$ cat src/rtl/hazard_scoreboard.sv
// Hazard unit with a multi-cycle scoreboard: forwarding, load-use, RAW/WAW and capacity stalls, flushes.
// Ports: D/E/M/W register indices in, ForwardAE/BE, StallF/D, FlushD/E, McFull, McErr out; StallCnt/FlushCnt with HAZARD_PERF_CNT_EN.
module hazard_scoreboard #(
  parameter int AW       = 5,
  parameter int MC_DEPTH = 2
) (
  input  logic          clk,
  input  logic          rst_n,
  input  logic [AW-1:0] Rs1D,
  input  logic [AW-1:0] Rs2D,
  input  logic [AW-1:0] RdD,
  input  logic [AW-1:0] Rs1E,
  input  logic [AW-1:0] Rs2E,
  input  logic [AW-1:0] RdE,
  input  logic [AW-1:0] RdM,
  input  logic [AW-1:0] RdW,
  input  logic          RegWriteM,
  input  logic          RegWriteW,
  input  logic [1:0]    ResultSrcE,
  input  logic          PCSrcE,
  input  logic          McIssueD,
  input  logic          McIssueE,
  input  logic          McDoneW,
  input  logic [AW-1:0] McRdW,
  output logic [1:0]    ForwardAE,
  output logic [1:0]    ForwardBE,
  output logic          StallF,
  output logic          StallD,
  output logic          FlushD,
  output logic          FlushE,
  output logic          McFull,
  output logic          McErr
`ifdef HAZARD_PERF_CNT_EN
  ,
  output logic [31:0]   StallCnt,
  output logic [31:0]   FlushCnt
`endif
);

  localparam int NR = 2 ** AW;
  localparam int CW = $clog2(MC_DEPTH + 1);
  localparam logic [CW-1:0] MAXC = CW'(MC_DEPTH);

  logic [NR-1:0] pending;
  logic [NR-1:0] pendNext;
  logic [CW-1:0] mcCount;
  logic [CW-1:0] cntNext;
  logic          errEv;
  logic          unusedSrc;

  assign unusedSrc = ResultSrcE[1];

  function automatic logic [1:0] fwd(
    input logic [AW-1:0] rs
  );
    logic mHit;
    logic wHit;
    logic [1:0] sel;
    mHit = RegWriteM && (RdM == rs) && (rs != '0);
    wHit = RegWriteW && (RdW == rs) && (rs != '0);
    sel  = 2'b00;
    unique case (1'b1)
      mHit:          sel = 2'b10;
      wHit && !mHit: sel = 2'b01;
      default:       sel = 2'b00;
    endcase
    return sel;
  endfunction

  assign ForwardAE = fwd(Rs1E);
  assign ForwardBE = fwd(Rs2E);

  logic lwStall;
  logic scbStall;
  logic fullStall;
  logic hz;
  logic p1;
  logic p2;
  logic pd;

  assign lwStall = ResultSrcE[0] && (RdE != '0)
                && ((Rs1D == RdE) || (Rs2D == RdE));

  // A result retiring this cycle is visible through the write-first regfile.
  assign p1 = pending[Rs1D] && !(McDoneW && (McRdW == Rs1D));
  assign p2 = pending[Rs2D] && !(McDoneW && (McRdW == Rs2D));
  assign pd = pending[RdD]  && !(McDoneW && (McRdW == RdD));

  assign scbStall  = p1 || p2 || pd;
  assign McFull    = (mcCount == MAXC);
  assign fullStall = McIssueD && McFull && !McDoneW;
  assign hz        = lwStall || scbStall || fullStall;

  assign StallF = hz && !PCSrcE;
  assign StallD = hz && !PCSrcE;
  assign FlushD = PCSrcE;
  assign FlushE = hz || PCSrcE;

  // Clear before set so a same-index issue/done leaves the bit set.
  always_comb begin
    pendNext = pending;
    if (McDoneW) pendNext[McRdW] = 1'b0;
    if (McIssueE && (RdE != '0)) pendNext[RdE] = 1'b1;
    pendNext[0] = 1'b0;
  end

  logic incOnly;
  logic decOnly;
  assign incOnly = McIssueE && !McDoneW;
  assign decOnly = McDoneW && !McIssueE;

  always_comb begin
    cntNext = mcCount;
    errEv   = McDoneW && (mcCount == '0);
    unique case (1'b1)
      incOnly: begin
        if (mcCount == MAXC) errEv = 1'b1;
        else cntNext = mcCount + 1'b1;
      end
      decOnly: begin
        if (mcCount != '0) cntNext = mcCount - 1'b1;
      end
      default: cntNext = mcCount;
    endcase
  end

  always_ff @(posedge clk or negedge rst_n) begin
    if (!rst_n) begin
      pending <= '0;
      mcCount <= '0;
      McErr   <= 1'b0;
    end else begin
      pending <= pendNext;
      mcCount <= cntNext;
      if (errEv) McErr <= 1'b1;
    end
  end

`ifdef HAZARD_PERF_CNT_EN
  always_ff @(posedge clk or negedge rst_n) begin
    if (!rst_n) begin
      StallCnt <= '0;
      FlushCnt <= '0;
    end else begin
      if (StallD && (StallCnt != 32'hFFFF_FFFF))
        StallCnt <= StallCnt + 32'd1;
      if (FlushE && (FlushCnt != 32'hFFFF_FFFF))
        FlushCnt <= FlushCnt + 32'd1;
    end
  end
`endif

endmodule

$ cat config.mk
export PLATFORM = ihp-sg13g2
export DESIGN_NAME = hazard_scoreboard
export DESIGN_NICKNAME = d
export VERILOG_FILES = /design/src/rtl/hazard_scoreboard.sv
export SDC_FILE = /design/constraint.sdc
export NUM_CORES = 1
export LEC_CHECK = 0
export BUFFER_PORTS_ARGS = -buffer_cell sg13g2_buf_2
export CORE_UTILIZATION = 45
export DETAILED_ROUTE_END_ITERATION = 10
export PLACE_DENSITY_LB_ADDON = 0.2
export SYNTH_ARGS = -nofsm -noshare
export SYNTH_HDL_FRONTEND = slang
export SYNTH_SLANG_ARGS = --single-unit
$ cat constraint.sdc
create_clock -name clk -period 2.58 [get_ports clk]
set_input_delay 0 -clock clk [delete_from_list [all_inputs] [get_ports clk]]
set_output_delay 0 -clock clk [all_outputs]
set_load 0.01 [all_outputs]
$ cat ihp-sg13g2_excerpts/config.mk
# Some lines of ihp-sg13g2/config.mk
# A value set with ?= is a default, which the design's own settings replace.
export DONT_USE_CELLS += \
sg13g2_lgcp_1 \
sg13g2_sighold \
sg13g2_slgcp_1 \
sg13g2_dfrbp_2
export IO_PLACER_V ?= Metal2
export IO_PLACER_H ?= Metal3
export MIN_ROUTING_LAYER    ?= Metal2
export MAX_ROUTING_LAYER    ?= Metal5
$ cat ihp-sg13g2_excerpts/tech.lef
# Some lines of ihp-sg13g2/lef/sg13g2_tech.lef
LAYER Metal1
  TYPE ROUTING ;
  DIRECTION HORIZONTAL ;
  PITCH 0.42 ;
  WIDTH 0.16 ;
END Metal1
LAYER Metal2
  TYPE ROUTING ;
  DIRECTION VERTICAL ;
  PITCH 0.48 ;
  WIDTH 0.20 ;
END Metal2
LAYER Metal3
  TYPE ROUTING ;
  DIRECTION HORIZONTAL ;
  PITCH 0.42 ;
  WIDTH 0.20 ;
END Metal3
LAYER Metal4
  TYPE ROUTING ;
  DIRECTION VERTICAL ;
  PITCH 0.48 ;
  WIDTH 0.20 ;
END Metal4
LAYER Metal5
  TYPE ROUTING ;
  DIRECTION HORIZONTAL ;
  PITCH 0.42 ;
  WIDTH 0.20 ;
END Metal5
# Some lines of ihp-sg13g2/lef/sg13g2_stdcell.lef
SITE CoreSite
  CLASS CORE ;
  SIZE 0.48 BY 3.78 ;
END CoreSite
$ cat ihp-sg13g2_excerpts/setRC.tcl
# Some lines of ihp-sg13g2/setRC.tcl
# Resistance in kohm and capacitance in pF, per um of wire. Final timing uses extracted values instead.
set_layer_rc -layer Metal2 -resistance 2.53519E-03 -capacitance 1.69121E-04
set_layer_rc -layer Metal3 -resistance 1.54329E-03 -capacitance 1.82832E-04
set_layer_rc -layer Metal4 -resistance 6.31424E-04 -capacitance 1.66454E-04
set_layer_rc -layer Metal5 -resistance 6.84051E-04 -capacitance 8.57431E-05
set_wire_rc -signal -resistance 2.07259E-03 -capacitance 1.73072E-04
set_wire_rc -clock -resistance 2.48603E-03 -capacitance 1.44812E-04
$ cat ihp-sg13g2_excerpts/cells.lib
/* Parts of the Liberty data used for synthesis and timing (excerpt, values as in the source). It
   holds, for a selection of cell families, the type with the most instances after synthesis of run
   1. It also covers part of the worst setup path after synthesis of run 1. Delay tables are given
   for some arcs of that path, cut to the rows and columns near its slews and loads. The other
   tables are samples, cut to their first index points. Everything else is left out. */
/* ihp-sg13g2/lib/sg13g2_stdcell_typ_1p20V_25C.lib */
library (sg13g2_stdcell_typ_1p20V_25C) {
  delay_model : table_lookup;
  capacitive_load_unit (1,pf);
  leakage_power_unit : "1pW";
  time_unit : "1ns";
  voltage_unit : "1V";
  nom_temperature : 25;
  nom_voltage : 1.2;
  operating_conditions (sg13g2_stdcell_typ_1p20V_25C) {
    process : 1;
    temperature : 25;
    voltage : 1.2;
  }
  power_lut_template (POWER_7x7ds1) {
    variable_1 : input_transition_time;
    variable_2 : total_output_net_capacitance;
  }
  lu_table_template (TIMING_DELAY_7x7ds1) {
    variable_1 : input_net_transition;
    variable_2 : total_output_net_capacitance;
  }
  power_lut_template (passive_POWER_7x1ds1) {
    variable_1 : input_transition_time;
  }
  cell (sg13g2_buf_1) {
    area : 7.2576;
    pin (X) {
      direction : "output";
      function : "A";
      timing () {
        related_pin : "A";
        timing_sense : positive_unate;
        timing_type : combinational;
        cell_rise (TIMING_DELAY_7x7ds1) {
          index_1 ("0.0186, 0.0966, 0.174");
          index_2 ("0.001, 0.0234");
          values ( \
            "0.0497009, 0.115315", \
            "0.0829743, 0.149228", \
            "0.103788, 0.170779" \
          );
        }
      }
    }
    pin (A) {
      direction : "input";
      capacitance : 0.00226339;
    }
  }
  cell (sg13g2_dfrbpq_1) {
    area : 48.9888;
    cell_leakage_power : 510.516;
    pin (Q) {
      direction : "output";
      function : "IQ";
      timing () {
        related_pin : "CLK";
        timing_sense : non_unate;
        timing_type : rising_edge;
        cell_rise (TIMING_DELAY_7x7ds1) {
          index_1 ("0.0186, 0.0966");
          index_2 ("0.001, 0.0234");
          values ( \
            "0.156312, 0.221556", \
            "0.193883, 0.259702" \
          );
        }
      }
    }
    pin (CLK) {
      direction : "input";
      capacitance : 0.00276968;
      internal_power () {
        rise_power (passive_POWER_7x1ds1) {
          index_1 ("0.0186, 0.0966, 0.174");
          values ( \
            "0.0110468, 0.0106605, 0.0106869" \
          );
        }
      }
    }
    pin (D) {
      direction : "input";
      capacitance : 0.00141962;
    }
    pin (RESET_B) {
      direction : "input";
      capacitance : 0.00508666;
    }
    ff (IQ,IQN) {
      clear : "RESET_B'";
      clocked_on : "CLK";
      next_state : "D";
    }
  }
  cell (sg13g2_mux4_1) {
    area : 38.1024;
    cell_leakage_power : 464.975;
    pin (X) {
      direction : "output";
      function : "(A0*(!S0*!S1))+(A1*(S0*!S1))+(A2*(!S0*S1))+(A3*(S0*S1))";
      timing () {
        related_pin : "A2";
        timing_sense : positive_unate;
        timing_type : combinational;
        cell_rise (TIMING_DELAY_7x7ds1) {
          index_1 ("0.0186, 0.0966");
          index_2 ("0.001, 0.0234");
          values ( \
            "0.14247, 0.223085", \
            "0.176387, 0.257096" \
          );
        }
      }
      internal_power () {
        related_pin : "S1";
        rise_power (POWER_7x7ds1) {
          index_1 ("0.0186, 0.0966");
          index_2 ("0.001, 0.0234, 0.039");
          values ( \
            "0.00743647, 0.00773567, 0.00778137", \
            "0.00772987, 0.00809227, 0.00811607" \
          );
        }
      }
    }
    pin (A0) {
      direction : "input";
      capacitance : 0.0027824;
    }
    pin (A1) {
      direction : "input";
      capacitance : 0.00275974;
    }
    pin (A2) {
      direction : "input";
      capacitance : 0.00278105;
    }
    pin (A3) {
      direction : "input";
      capacitance : 0.00284281;
    }
    pin (S0) {
      direction : "input";
      capacitance : 0.00824878;
    }
    pin (S1) {
      direction : "input";
      capacitance : 0.00501805;
    }
  }
  cell (sg13g2_nor2b_1) {
    area : 9.072;
    cell_leakage_power : 130.258;
    pin (Y) {
      direction : "output";
      function : "!(A+!B_N)";
    }
    pin (A) {
      direction : "input";
      capacitance : 0.00292348;
    }
    pin (B_N) {
      direction : "input";
      capacitance : 0.00226593;
    }
  }
  cell (sg13g2_o21ai_1) {
    area : 9.072;
    cell_leakage_power : 126.64;
    pin (Y) {
      direction : "output";
      function : "!((A1+A2)*B1)";
    }
    pin (A1) {
      direction : "input";
      capacitance : 0.00337155;
    }
    pin (A2) {
      direction : "input";
      capacitance : 0.0033406;
    }
    pin (B1) {
      direction : "input";
      capacitance : 0.00320963;
    }
  }
  cell (sg13g2_or3_2) {
    area : 14.5152;
    pin (X) {
      direction : "output";
      function : "(A+B+C)";
      timing () {
        related_pin : "B";
        timing_sense : positive_unate;
        timing_type : combinational;
        cell_fall (TIMING_DELAY_7x7ds1) {
          index_1 ("0.0186, 0.0966");
          index_2 ("0.001, 0.0468");
          values ( \
            "0.162252, 0.253196", \
            "0.19095, 0.282222" \
          );
        }
      }
    }
    pin (A) {
      direction : "input";
      capacitance : 0.00258569;
    }
    pin (B) {
      direction : "input";
      capacitance : 0.00252154;
    }
    pin (C) {
      direction : "input";
      capacitance : 0.00239671;
    }
  }
  cell (sg13g2_xor2_1) {
    area : 14.5152;
    cell_leakage_power : 184.817;
    pin (X) {
      direction : "output";
      function : "(A^B)";
    }
    pin (A) {
      direction : "input";
      capacitance : 0.00574527;
    }
    pin (B) {
      direction : "input";
      capacitance : 0.00513561;
    }
  }
}
======== The excerpt's cells in the synthesized netlist of run 1 ========
cells by type
  cell              count  area (sq um)
  o21ai_1           72     653.2
  dfrbpq_1          34     1665.6
  xor2_1            24     348.4
  mux4_1            20     762.0
  nor2b_1           18     163.3
  buf_1             9      65.3
  or3_2             1      14.5
  other types (23)  155    1894.1
  total             333    5566.5

======== Cell delays on the worst setup path before layout of run 1 ========
OpenSTA, ideal clock, no wires.
launch
  path kind ............................... reg2out
  clock arrival at the launching flip-flop .. 0.0000 ns
arcs
  cell      arc       edge in and out  input slew (ns)  fanout  load capacitance (pF)  cell delay (ns)
  dfrbpq_1  CLK to Q  rise to rise     0.0000           4       0.0120                 0.1793
  mux4_1    A2 to X   rise to rise     0.0593           1       0.0030                 0.1673
  nor2_1    B to Y    rise to fall     0.0353           1       0.0025                 0.0303
  or3_2     B to X    fall to fall     0.0242           1       0.0030                 0.1682
  a221oi_1  A2 to Y   fall to rise     0.0410           1       0.0057                 0.1692
  nor4_2    A to Y    rise to fall     0.1404           2       0.0059                 0.0817
  a21oi_1   A1 to Y   fall to rise     0.0527           2       0.0123                 0.1261
  buf_1     A to X    rise to rise     0.1298           1       0.0100                 0.1187
at the end point
  data arrival time ....................... 1.0407 ns
  data required time ...................... 2.5800 ns
  path slack .............................. 1.5393 ns

==> results.sh, run 1 <==
export IMPL_rows=29
export IMPL_fanout_violations=0
export IMPL_syn_avg_cell_area_um2=16.7
export IMPL_critPathArrivalTime_ns=1.34
export IMPL_status="complete, no violations"
export IMPL_cts_sinks=34
export IMPL_crit_required_ns=2.58
export IMPL_synthMostInstantiatedCell="o21ai_1"
export IMPL_gp_congestion=0.533
export IMPL_clk_pin_slew_ns=0.04
export IMPL_die_w_um=146
export IMPL_first_pass_iters=4
export IMPL_max_freq_mhz=746
export IMPL_post_route_min_period_ns=1.34
export IMPL_max_stage_delay_ns=0.24
export IMPL_yosys_area_share_simple_pct=18.8
export IMPL_yosysTopAreaCellShare_pct=29.9
export IMPL_synth_seq_area_share_pct=29.9
export IMPL_initialDrtViolationCount=235
export IMPL_use_metal3_pct=12.7
export IMPL_drv_slew=0
export IMPL_tns_ns=0
export IMPL_nNetsFinal=442
export IMPL_portBuffers=63
export IMPL_slowest_stage="dfrbpq_1"
export IMPL_cts_setup_buffers=0
export IMPL_io_pins=65
export IMPL_finalWorstSetupSlack_ns=1.24
export IMPL_tightest_slew_ns=0.526
export IMPL_synth_compound_area_share_pct=14.6
export IMPL_drive_above_1_share_pct=19.9
export IMPL_muxShareOfSynthArea_pct=15.3
export IMPL_hold_worst_slack_ns=0.0179
export IMPL_grt_pass1_vias=2772
export IMPL_antenna_cells=0
export IMPL_use_metal2_pct=20.2
export IMPL_dp_hpwl_um=9940
export IMPL_coreArea_um2=12200
export IMPL_drc=0
export IMPL_die_h_um=146
export IMPL_finalSetupViolations=0
export IMPL_skew_ns=0.0000927
export IMPL_hold_viol=0
export IMPL_fin_util_pct=48.4
export IMPL_clock_path_buffers=2
export IMPL_synthTopCellsByCount="o21ai_1, dfrbpq_1, xor2_1, xnor2_1, mux4_1"
export IMPL_synth_ff_type="dfrbpq_1"
export IMPL_rsz0062_at_grt="no"
export IMPL_synth_area_leader_cell="dfrbpq_1"
export IMPL_synth_warnings=1
export IMPL_grt_ovfl_total=0
export IMPL_path_cells="mux4_1 -> nor2_1 -> or3_2 -> a221oi_1 -> nor4_2 -> a21oi_1 -> buf_2"
export IMPL_crit_path_start_kind="flip-flop"
export IMPL_worst_path_buf_inv=1
export IMPL_crit_family="simple AND/OR/NAND/NOR gates"
export IMPL_grt_busiest_layer="Metal2"
export IMPL_synth_cells=333
export IMPL_synth_area_leaders="dfrbpq_1, mux4_1, o21ai_1"
export IMPL_grt_pass1_wl_um=19400
export IMPL_post_cts_resized=0
export IMPL_cts_buffers=9
export IMPL_metal4_usage_pct=0.0432
export IMPL_synth_nets=388
export IMPL_grt_antenna_before_repair=0
export IMPL_grt_max_degree=9
export IMPL_dp_slack_ns=1.35
export IMPL_path_class="flip-flop to output pin"
export IMPL_clockRootBuffer="buf_4"
export IMPL_vdd_drop_max_mv=2.81
export IMPL_ys_types=30
export IMPL_cp_max_fo=4
export IMPL_drv_cap=0
export IMPL_tap_cells=0
export IMPL_min_period_over_period_pct=51.9
export IMPL_dieArea_um2=21400
export IMPL_vias=2714
export IMPL_synth_comb_area_leader="simple AND/OR/NAND/NOR gates"
export IMPL_syn_area_um2=5570
export IMPL_via_per_inst=6.94
export IMPL_hp_class="primary input to asynchronous set/reset pin"
export IMPL_fin_total_pwr_w=0.00160
export IMPL_areaGrowthSynthToFinish_pct=5.70
export IMPL_clk_latency_ns=0.22
export IMPL_htree_num_levels=3
export IMPL_p_per_area_nw_per_um2=272
export IMPL_post_drt_wl_per_cell_um=32.1
export IMPL_synth_xor_area_share_pct=11.7
export IMPL_hold_buffers=0
export IMPL_cellLeakagePower_nw=416
export IMPL_relSlewSlack_pct=79.0
export IMPL_grt_usage_pct=8.02
export IMPL_drt_total_wl_um=12600
export IMPL_synth_seq_cells=34
export IMPL_critPathCaptureType="output pin"
export IMPL_ant_nets=0
export IMPL_cts_tree="built"
export IMPL_start_util_pct=45.8
## final timing paths
| path | from | end | slack, ns | depth (start not counted) |
|---|---|---|---|---|
| worst max-delay path | pending[3]$_DFF_PN0_ | StallD | 1.24 | 7 |
| worst min-delay path | rst_n | pending[16]$_DFF_PN0_ | 0.02 | 1 |
| worst max register to register | mcCount[1]$_DFFE_PN0P_ | mcCount[0]$_DFFE_PN0P_ | 1.95 | 2 |
| worst min register to register | McErr$_DFFE_PN0P_ | McErr$_DFFE_PN0P_ | 0.31 | 2 |
| max in group asynchronous | rst_n | pending[29]$_DFF_PN0_ | 2.00 | 3 |
| min in group clk | RdE[3] | pending[24]$_DFF_PN0_ | 0.10 | 3 |
## placed cells by master (no fill, tap or decap), drive strengths merged
cell / count
nand3b: 6
mux4: 20
or2: 2
nor2b: 18
and3: 2
and2: 4
nand2b: 15
mux2: 5
nand4: 8
a22oi: 3
inv: 8
nor4: 11
o21ai: 72
xnor2: 21
a221oi: 5
nor3: 6
xor2: 24
nor2: 7
dfrbpq: 34
nand2: 17
buf: 87
nand3: 8
a21oi: 6
or3: 2
## stage by stage
step,std cells,instance area [um^2]
after floorplan,333,5570
after global placement,376,5720
after detailed placement,376,5720
after CTS,391,5880
after global routing,391,5880
final,391,5880
## sequential cells by signal (all words and copies together), names as in the netlist
| name | count |
|---|---|
| pending | 31 |
| mcCount | 2 |
| McErr | 1 |
## cell type report
cell class	count	area (um^2)
fillers	750	6270
clock buffers	9	131
inverters	2	10.9
flip-flops and latches	34	1670
multi-input cells	262	3360
clock inverters	6	32.7
repair buffers	78	680
## where the power goes
| part | internal, W | total, W | switching (W) |
|---|---|---|---|
| clock network | 0.000135 | 0.000270 | 0.000134 |
| logic | 0.000205 | 0.000382 | 0.000178 |
| registers | 0.000860 | 0.000951 | 0.0000903 |
## worst register-to-register path, delay by kind of cell (launching register included)
family | cells | stage delay, ns
AO/OA/AOI/OAI | 1 | 0.07
flip-flops | 1 | 0.25
multiplexers | 1 | 0.19
## metal layers
layer   routed length, um  part of all wire [%]  vias to the layer above
Metal5                  0                     0                        -
Metal4                505                   4.0                        2
Metal1                  -                     -                     1358
Metal3               5770                    46                       85
Metal2               6300                    50                     1269
## kinds of logic after synthesis
| family | after synthesis |
|---|---|
| AOI/OAI and AO/OA | 86 |
| muxes | 25 |
| buffers and inverters | 37 |
| and+or+nand+nor | 106 |
| DFF | 34 |
| xor gates and xnor gates | 45 |
Note: power is estimated with default switching activity, not from simulation.
==> run 2, diff against run 1 <==
ABC_AREA = 1   (was default)
clock period = 1.1 ns   (was 2.58 ns; I/O delays follow)
==> run 2 against run 1 <==
The flow now finishes with violations (setup timing); sequential share of layout area down 2.1 points; combinational power grew to 2.6 times the previous value; setup slack got worse by 1.4 ns; utilization up 0.93 points; register-to-register slack worse by 1.7 ns; sequential power increased by 140%; die area increased by 7.3%; largest cell class unchanged.
==> results.sh, run 2 <==
export IMPL_wl_metal3_um=6720
export IMPL_status="complete, but fails checks"
export IMPL_drv_slew=0
export IMPL_clock_path_buffers=2
export IMPL_dieArea_um2=22900
export IMPL_wl_metal4_um=1110
export IMPL_tns_ns=-0.336
export IMPL_hold_viol=0
export IMPL_areaGrowthSynthToFinish_pct=6.54
export IMPL_clk_pin_slew_ns=0.04
export IMPL_io_pins=65
export IMPL_synth_ff_type="dfrbpq_1"
export IMPL_top_regs="pending x31, mcCount x2, McErr x1"
export IMPL_synth_comb_area_leader="simple AND/OR/NAND/NOR gates"
export IMPL_rsz0062_at_grt="yes"
export IMPL_synth_warnings=1
export IMPL_grt_antenna_before_repair=0
export IMPL_tightest_slew_ns=0.302
export IMPL_relSlewSlack_pct=88.0
export IMPL_grt_pass1_wl_um=24300
export IMPL_fin_cells=575
export IMPL_grt_pass1_vias=3634
export IMPL_post_route_min_period_ns=1.22
export IMPL_grt_max_degree=9
export IMPL_synth_cells=500
export IMPL_critPathCaptureType="output pin"
export IMPL_largest_register="pending"
export IMPL_grt_usage_pct=9.11
export IMPL_synth_area_leaders="dfrbpq_1, nand3_1, o21ai_1"
export IMPL_finalWorstSetupSlack_ns=-0.116
export IMPL_yosysTopAreaCellShare_pct=27.3
export IMPL_syn_area_um2=6100
export IMPL_dp_hpwl_um=12700
export IMPL_vdd_drop_max_mv=24.6
export IMPL_synth_compound_area_share_pct=18.1
export IMPL_path_class="flip-flop to output pin"
export IMPL_fillerInstances=834
export IMPL_place_inst=556
export IMPL_synthMostInstantiatedCell="nand2_1"
export IMPL_muxShareOfSynthArea_pct=0
export IMPL_cellLeakagePower_nw=443
export IMPL_critPathArrivalTime_ns=1.22
export IMPL_ant_nets=0
export IMPL_via_per_inst=6.48
export IMPL_antenna_cells=0
export IMPL_die_h_um=151
export IMPL_fanout_violations=0
export IMPL_finalInstanceArea_um2=6500
export IMPL_vias=3727
export IMPL_ys_types=30
export IMPL_layout_commonest_cell="nand2_1"
export IMPL_die_w_um=151
export IMPL_min_period_over_period_pct=111
export IMPL_gp_congestion=0.548
export IMPL_finalSetupViolations=3
export IMPL_synth_seq_area_share_pct=27.3
export IMPL_start_util_pct=46.3
export IMPL_cts_buffers=9
export IMPL_htree_num_levels=3
export IMPL_place_area_um2=6240
export IMPL_fin_total_pwr_w=0.00391
export IMPL_rows=30
export IMPL_skew_ns=0.000109
export IMPL_post_drt_wl_per_cell_um=26.6
export IMPL_final_cell_mix="nand2_1, nand3_1, o21ai_1, buf_2, inv_1"
export IMPL_drc=0
export IMPL_violations="setup timing"
export IMPL_wl_metal2_um=7430
export IMPL_cp_max_fo=3
export IMPL_drt_total_wl_um=15300
export IMPL_synth_xor_area_share_pct=4.52
export IMPL_clk_latency_ns=0.22
export IMPL_portBuffers=63
export IMPL_largest_reg_flops=31
export IMPL_drv_cap=0
export IMPL_nNetsFinal=626
export IMPL_clockRootBuffer="buf_4"
export IMPL_hp_class="primary input to asynchronous set/reset pin"
export IMPL_drive_above_1_share_pct=21.9
export IMPL_cts_sinks=34
export IMPL_synth_seq_cells=34
export IMPL_hold_worst_slack_ns=0.0118
export IMPL_tap_cells=0
export IMPL_synth_nets=555
export IMPL_cts_tree="built"
export IMPL_yosys_area_share_simple_pct=33.6
export IMPL_first_pass_iters=5
export IMPL_max_freq_mhz=822
export IMPL_initialDrtViolationCount=334
export IMPL_syn_avg_cell_area_um2=12.2
export IMPL_synth_area_leader_cell="dfrbpq_1"
export IMPL_hold_buffers=0
export IMPL_crit_path_start_kind="flip-flop"
export IMPL_grt_ovfl_total=0
export IMPL_coreArea_um2=13200
export IMPL_crit_required_ns=1.10
export IMPL_p_per_area_nw_per_um2=602
export IMPL_synthTopCellsByCount="nand2_1, nand3_1, o21ai_1, inv_1, dfrbpq_1"
==> run 2: changes by cell type after synthesis, moves of 12 or more <==
cell / delta
nand2_1: +76
nor2_1: +13
nand3_1: +75
a21oi_1: +12
mux4_1: -20
inv_1: +40
xor2_1: -17
nor2b_1: -15
==> run 2: area by class of cell <==
| type | count | area, um^2 | area share [%] |
|---|---|---|---|
| Clock inverter | 6 | 32.7 | 0.503 |
| Sequential cell | 34 | 1700 | 26.2 |
| Timing Repair Buffer | 94 | 838 | 12.9 |
| Multi-Input combinational cell | 379 | 3450 | 53.0 |
| Clock buffer | 9 | 131 | 2.01 |
| Inverter | 53 | 348 | 5.36 |
==> run 2: path summary, 6_finish.rpt <==
| check | from | to | slack, ns | cells past startpoint |
|---|---|---|---|---|
| worst max-delay path | pending[25]$_DFF_PN0_ | StallD | -0.12 | 11 |
| max in group asynchronous | rst_n | pending[28]$_DFF_PN0_ | 0.80 | 2 |
| min in group clk | McIssueE | pending[1]$_DFF_PN0_ | 0.09 | 3 |
| worst max register to register | mcCount[1]$_DFFE_PN0P_ | mcCount[0]$_DFFE_PN0P_ | 0.26 | 5 |
| worst min register to register | McErr$_DFFE_PN0P_ | McErr$_DFFE_PN0P_ | 0.29 | 1 |
| worst min-delay path | rst_n | pending[10]$_DFF_PN0_ | 0.01 | 1 |
==> run 2: repair_timing <==
action / CTS / global route
cloned: 0 / 0
pin swaps: 7 / 10
resized for setup: 18 / 13
setup buffers: 1 / 3
setup endpoints to repair: 3 / 3
==> run 2: power by group <==
| part | switching [W] | total (W) | internal [W] |
|---|---|---|---|
| registers | 0.000225 | 0.00231 | 0.00208 |
| clock network | 0.000313 | 0.000630 | 0.000316 |
| logic | 0.000570 | 0.000978 | 0.000407 |
==> run 2: cell families (layout without fill, tap and decap cells) <==
kind of cell    count (synthesis)  after routing
simple gates                  243            243
compound gates                117            117
buf+inv                        87            162
flops                          34             34
xor+xnor                       19             19
==> run 2: metal layers <==
layer	share of wire, %	GRT usage [%]	vias up
Metal1	-	-	1863
Metal2	49	23.2	1699
Metal3	44	14.1	159
Metal4	7.2	0.355	6
Metal5	0.29	0	-
==> run 2: through the flow <==
step | util (%) | setup WS [ns]
floorplan | - | 0.213
global placement | 47.4 | 0.0807
detailed placement | 47.4 | 0.0427
CTS | 48.9 | -0.152
global route | 49.3 | -0.229
finish | 49.3 | -0.116
==> run 2: critical path, cell delays in order, from the launching register on <==
cell and delay [ns]:
dfrbpq_2 0.21, inv_4 0.03, o21ai_1 0.08, nand2_1 0.07, nand3_1 0.05, nand3_1 0.12, nand3_1 0.06, nand3_1 0.11
nand2_2 0.05, nor2_2 0.05, nor2b_2 0.05, buf_2 0.09
==> run 3, diff against run 2 <==
CORE_UTILIZATION = 50   (was 45)
==> run 3 against run 2 <==
Sequential share of layout area decreased by 0.15 points; critical path depth unchanged; clock power grew 1%; first-iteration DRC count rose by 2.1%; non-clock buffer count is 12 higher; the flow still finishes with violations (setup timing); power rose by 2.3%; design area up 1.5%; clock-buffer cell count stayed put; setup slack improved by 0.033 ns; combinational power increased by 4%; critical path type unchanged; clock skew increased by 0.0025 ns.
==> results.sh, run 3 (synthesis gave the netlist of run 2 again) <==
export IMPL_critPathCaptureType="output pin"
export IMPL_status="complete, but fails checks"
export IMPL_vias=3819
export IMPL_skew_ns=0.00265
export IMPL_max_freq_mhz=845
export IMPL_tns_ns=-0.244
export IMPL_grt_pass1_vias=3670
export IMPL_dp_hpwl_um=12600
export IMPL_ant_nets=0
export IMPL_cellLeakagePower_nw=339
export IMPL_drc=0
export IMPL_path_cells="nand2_1 -> nand3_1 -> nand3_1 -> nand3_1 -> nand3_1 -> nand2_1 -> nand2_2 -> nand2_2 -> nor2_2 -> nand2_2 -> buf_2"
export IMPL_vdd_drop_max_mv=7.92
export IMPL_cts_sinks=34
export IMPL_hold_buffers=0
export IMPL_violations="setup timing"
export IMPL_rows=28
export IMPL_max_stage_delay_ns=0.21
export IMPL_grt_usage_pct=10.1
export IMPL_portBuffers=63
export IMPL_fanout_violations=0
export IMPL_slowest_stage="dfrbpq_2"
export IMPL_die_h_um=145
export IMPL_htree_num_levels=3
export IMPL_grt_pass1_wl_um=24400
export IMPL_nNetsFinal=638
export IMPL_post_drt_wl_per_cell_um=27.1
export IMPL_largest_reg_flops=31
export IMPL_cp_max_fo=3
export IMPL_drt_total_wl_um=15900
export IMPL_grt_ovfl_total=0
export IMPL_rsz0062_at_grt="yes"
export IMPL_clock_path_buffers=2
export IMPL_via_per_inst=6.51
export IMPL_initialDrtViolationCount=341
export IMPL_io_pins=65
export IMPL_coreArea_um2=11600
export IMPL_critPathArrivalTime_ns=1.18
export IMPL_grt_max_degree=9
export IMPL_hold_viol=0
export IMPL_post_route_min_period_ns=1.18
export IMPL_hp_class="primary input to asynchronous set/reset pin"
export IMPL_place_inst=561
export IMPL_drv_slew=0
export IMPL_antenna_cells=0
export IMPL_clockRootBuffer="buf_4"
export IMPL_layout_commonest_cell="nand2_1"
export IMPL_first_pass_iters=4
export IMPL_gp_congestion=0.529
export IMPL_clk_pin_slew_ns=0.04
export IMPL_min_period_over_period_pct=108
export IMPL_dieArea_um2=21200
export IMPL_cts_tree="built"
export IMPL_crit_top_cell="nand3_1"
export IMPL_clk_latency_ns=0.22
export IMPL_start_util_pct=52.4
export IMPL_crit_path_start_kind="flip-flop"
export IMPL_hold_worst_slack_ns=0.0265
export IMPL_path_class="flip-flop to output pin"
export IMPL_crit_required_ns=1.10
export IMPL_finalWorstSetupSlack_ns=-0.0832
export IMPL_cts_buffers=9
export IMPL_die_w_um=145
export IMPL_top_regs="pending x31, mcCount x2, McErr x1"
export IMPL_drive_above_1_share_pct=23.9
export IMPL_grt_antenna_before_repair=0
export IMPL_tap_cells=0
export IMPL_areaGrowthSynthToFinish_pct=8.18
export IMPL_final_cell_mix="nand2_1, nand3_1, o21ai_1, buf_2"
export IMPL_fin_cells=587
export IMPL_largest_register="pending"
export IMPL_p_per_area_nw_per_um2=607
export IMPL_drv_cap=0
export IMPL_fin_total_pwr_w=0.00400
export IMPL_relSlewSlack_pct=86.4
export IMPL_fillerInstances=716
export IMPL_finalSetupViolations=3
export IMPL_tightest_slew_ns=0.341
run 3: cell types whose count changed in the layout (fill, tap and decap cells not counted), sizes merged:
| cell | before | now |
|---|---|---|
| buf | 103 | 115 |
run 3: timing repair:
item                       CTS  global route
gates resized for setup     35            15
setup endpoints to repair    3             3
setup buffers                7             4
pin swaps                   13            13
hold endpoints to repair     0             0
run 3: path summary, 6_finish.rpt:
path	start	endpoint	slack (ns)	cells after the start
worst min register to register	McErr$_DFFE_PN0P_	McErr$_DFFE_PN0P_	0.29	1
min in group clk	McIssueE	pending[1]$_DFF_PN0_	0.08	3
worst min-delay path	rst_n	mcCount[1]$_DFFE_PN0P_	0.03	1
worst max-delay path	pending[25]$_DFF_PN0_	FlushE	-0.08	11
max in group asynchronous	rst_n	pending[30]$_DFF_PN0_	0.78	2
worst max register to register	mcCount[1]$_DFFE_PN0P_	mcCount[0]$_DFFE_PN0P_	0.24	5
run 3: critical path: cells and delay by family, from the launching register on:
family	cells	cell delay (ns)
buffers and inverters	1	0.08
and+or+nand+nor	10	0.67
DFF	1	0.21
run 3: cell type report:
type / instances / area, um^2 / area share (%)
clock inverter: 6 / 32.7 / 0.495
sequential: 34 / 1720 / 26.0
clock buffer: 9 / 131 / 1.98
inverter: 53 / 361 / 5.47
timing repair buffer: 106 / 891 / 13.5
multi-input combinational: 379 / 3470 / 52.5
run 3: where the power goes:
| part | switching [W] | internal (W) | total, W |
|---|---|---|---|
| sequential | 0.000242 | 0.00210 | 0.00234 |
| combinational | 0.000598 | 0.000426 | 0.00102 |
| clock | 0.000321 | 0.000316 | 0.000638 |
run 3: per-stage QoR:
step | instance area (um^2) | setup WS (ns) | util (%)
after floorplan | 6100 | 0.213 | -
after global placement | 6240 | 0.103 | 53.6
after detailed placement | 6240 | 0.0668 | 53.6
after CTS | 6530 | -0.0756 | 56.1
after global routing | 6600 | -0.183 | 56.7
final | 6600 | -0.0832 | 56.7
run 3: routing by layer:
metal | GRT usage (%) | wire (um) | vias up
Metal5 | 0 | 41 | -
Metal4 | 0.589 | 1060 | 2
Metal3 | 15.7 | 7000 | 199
Metal2 | 25.5 | 7840 | 1734
Metal1 | - | - | 1884
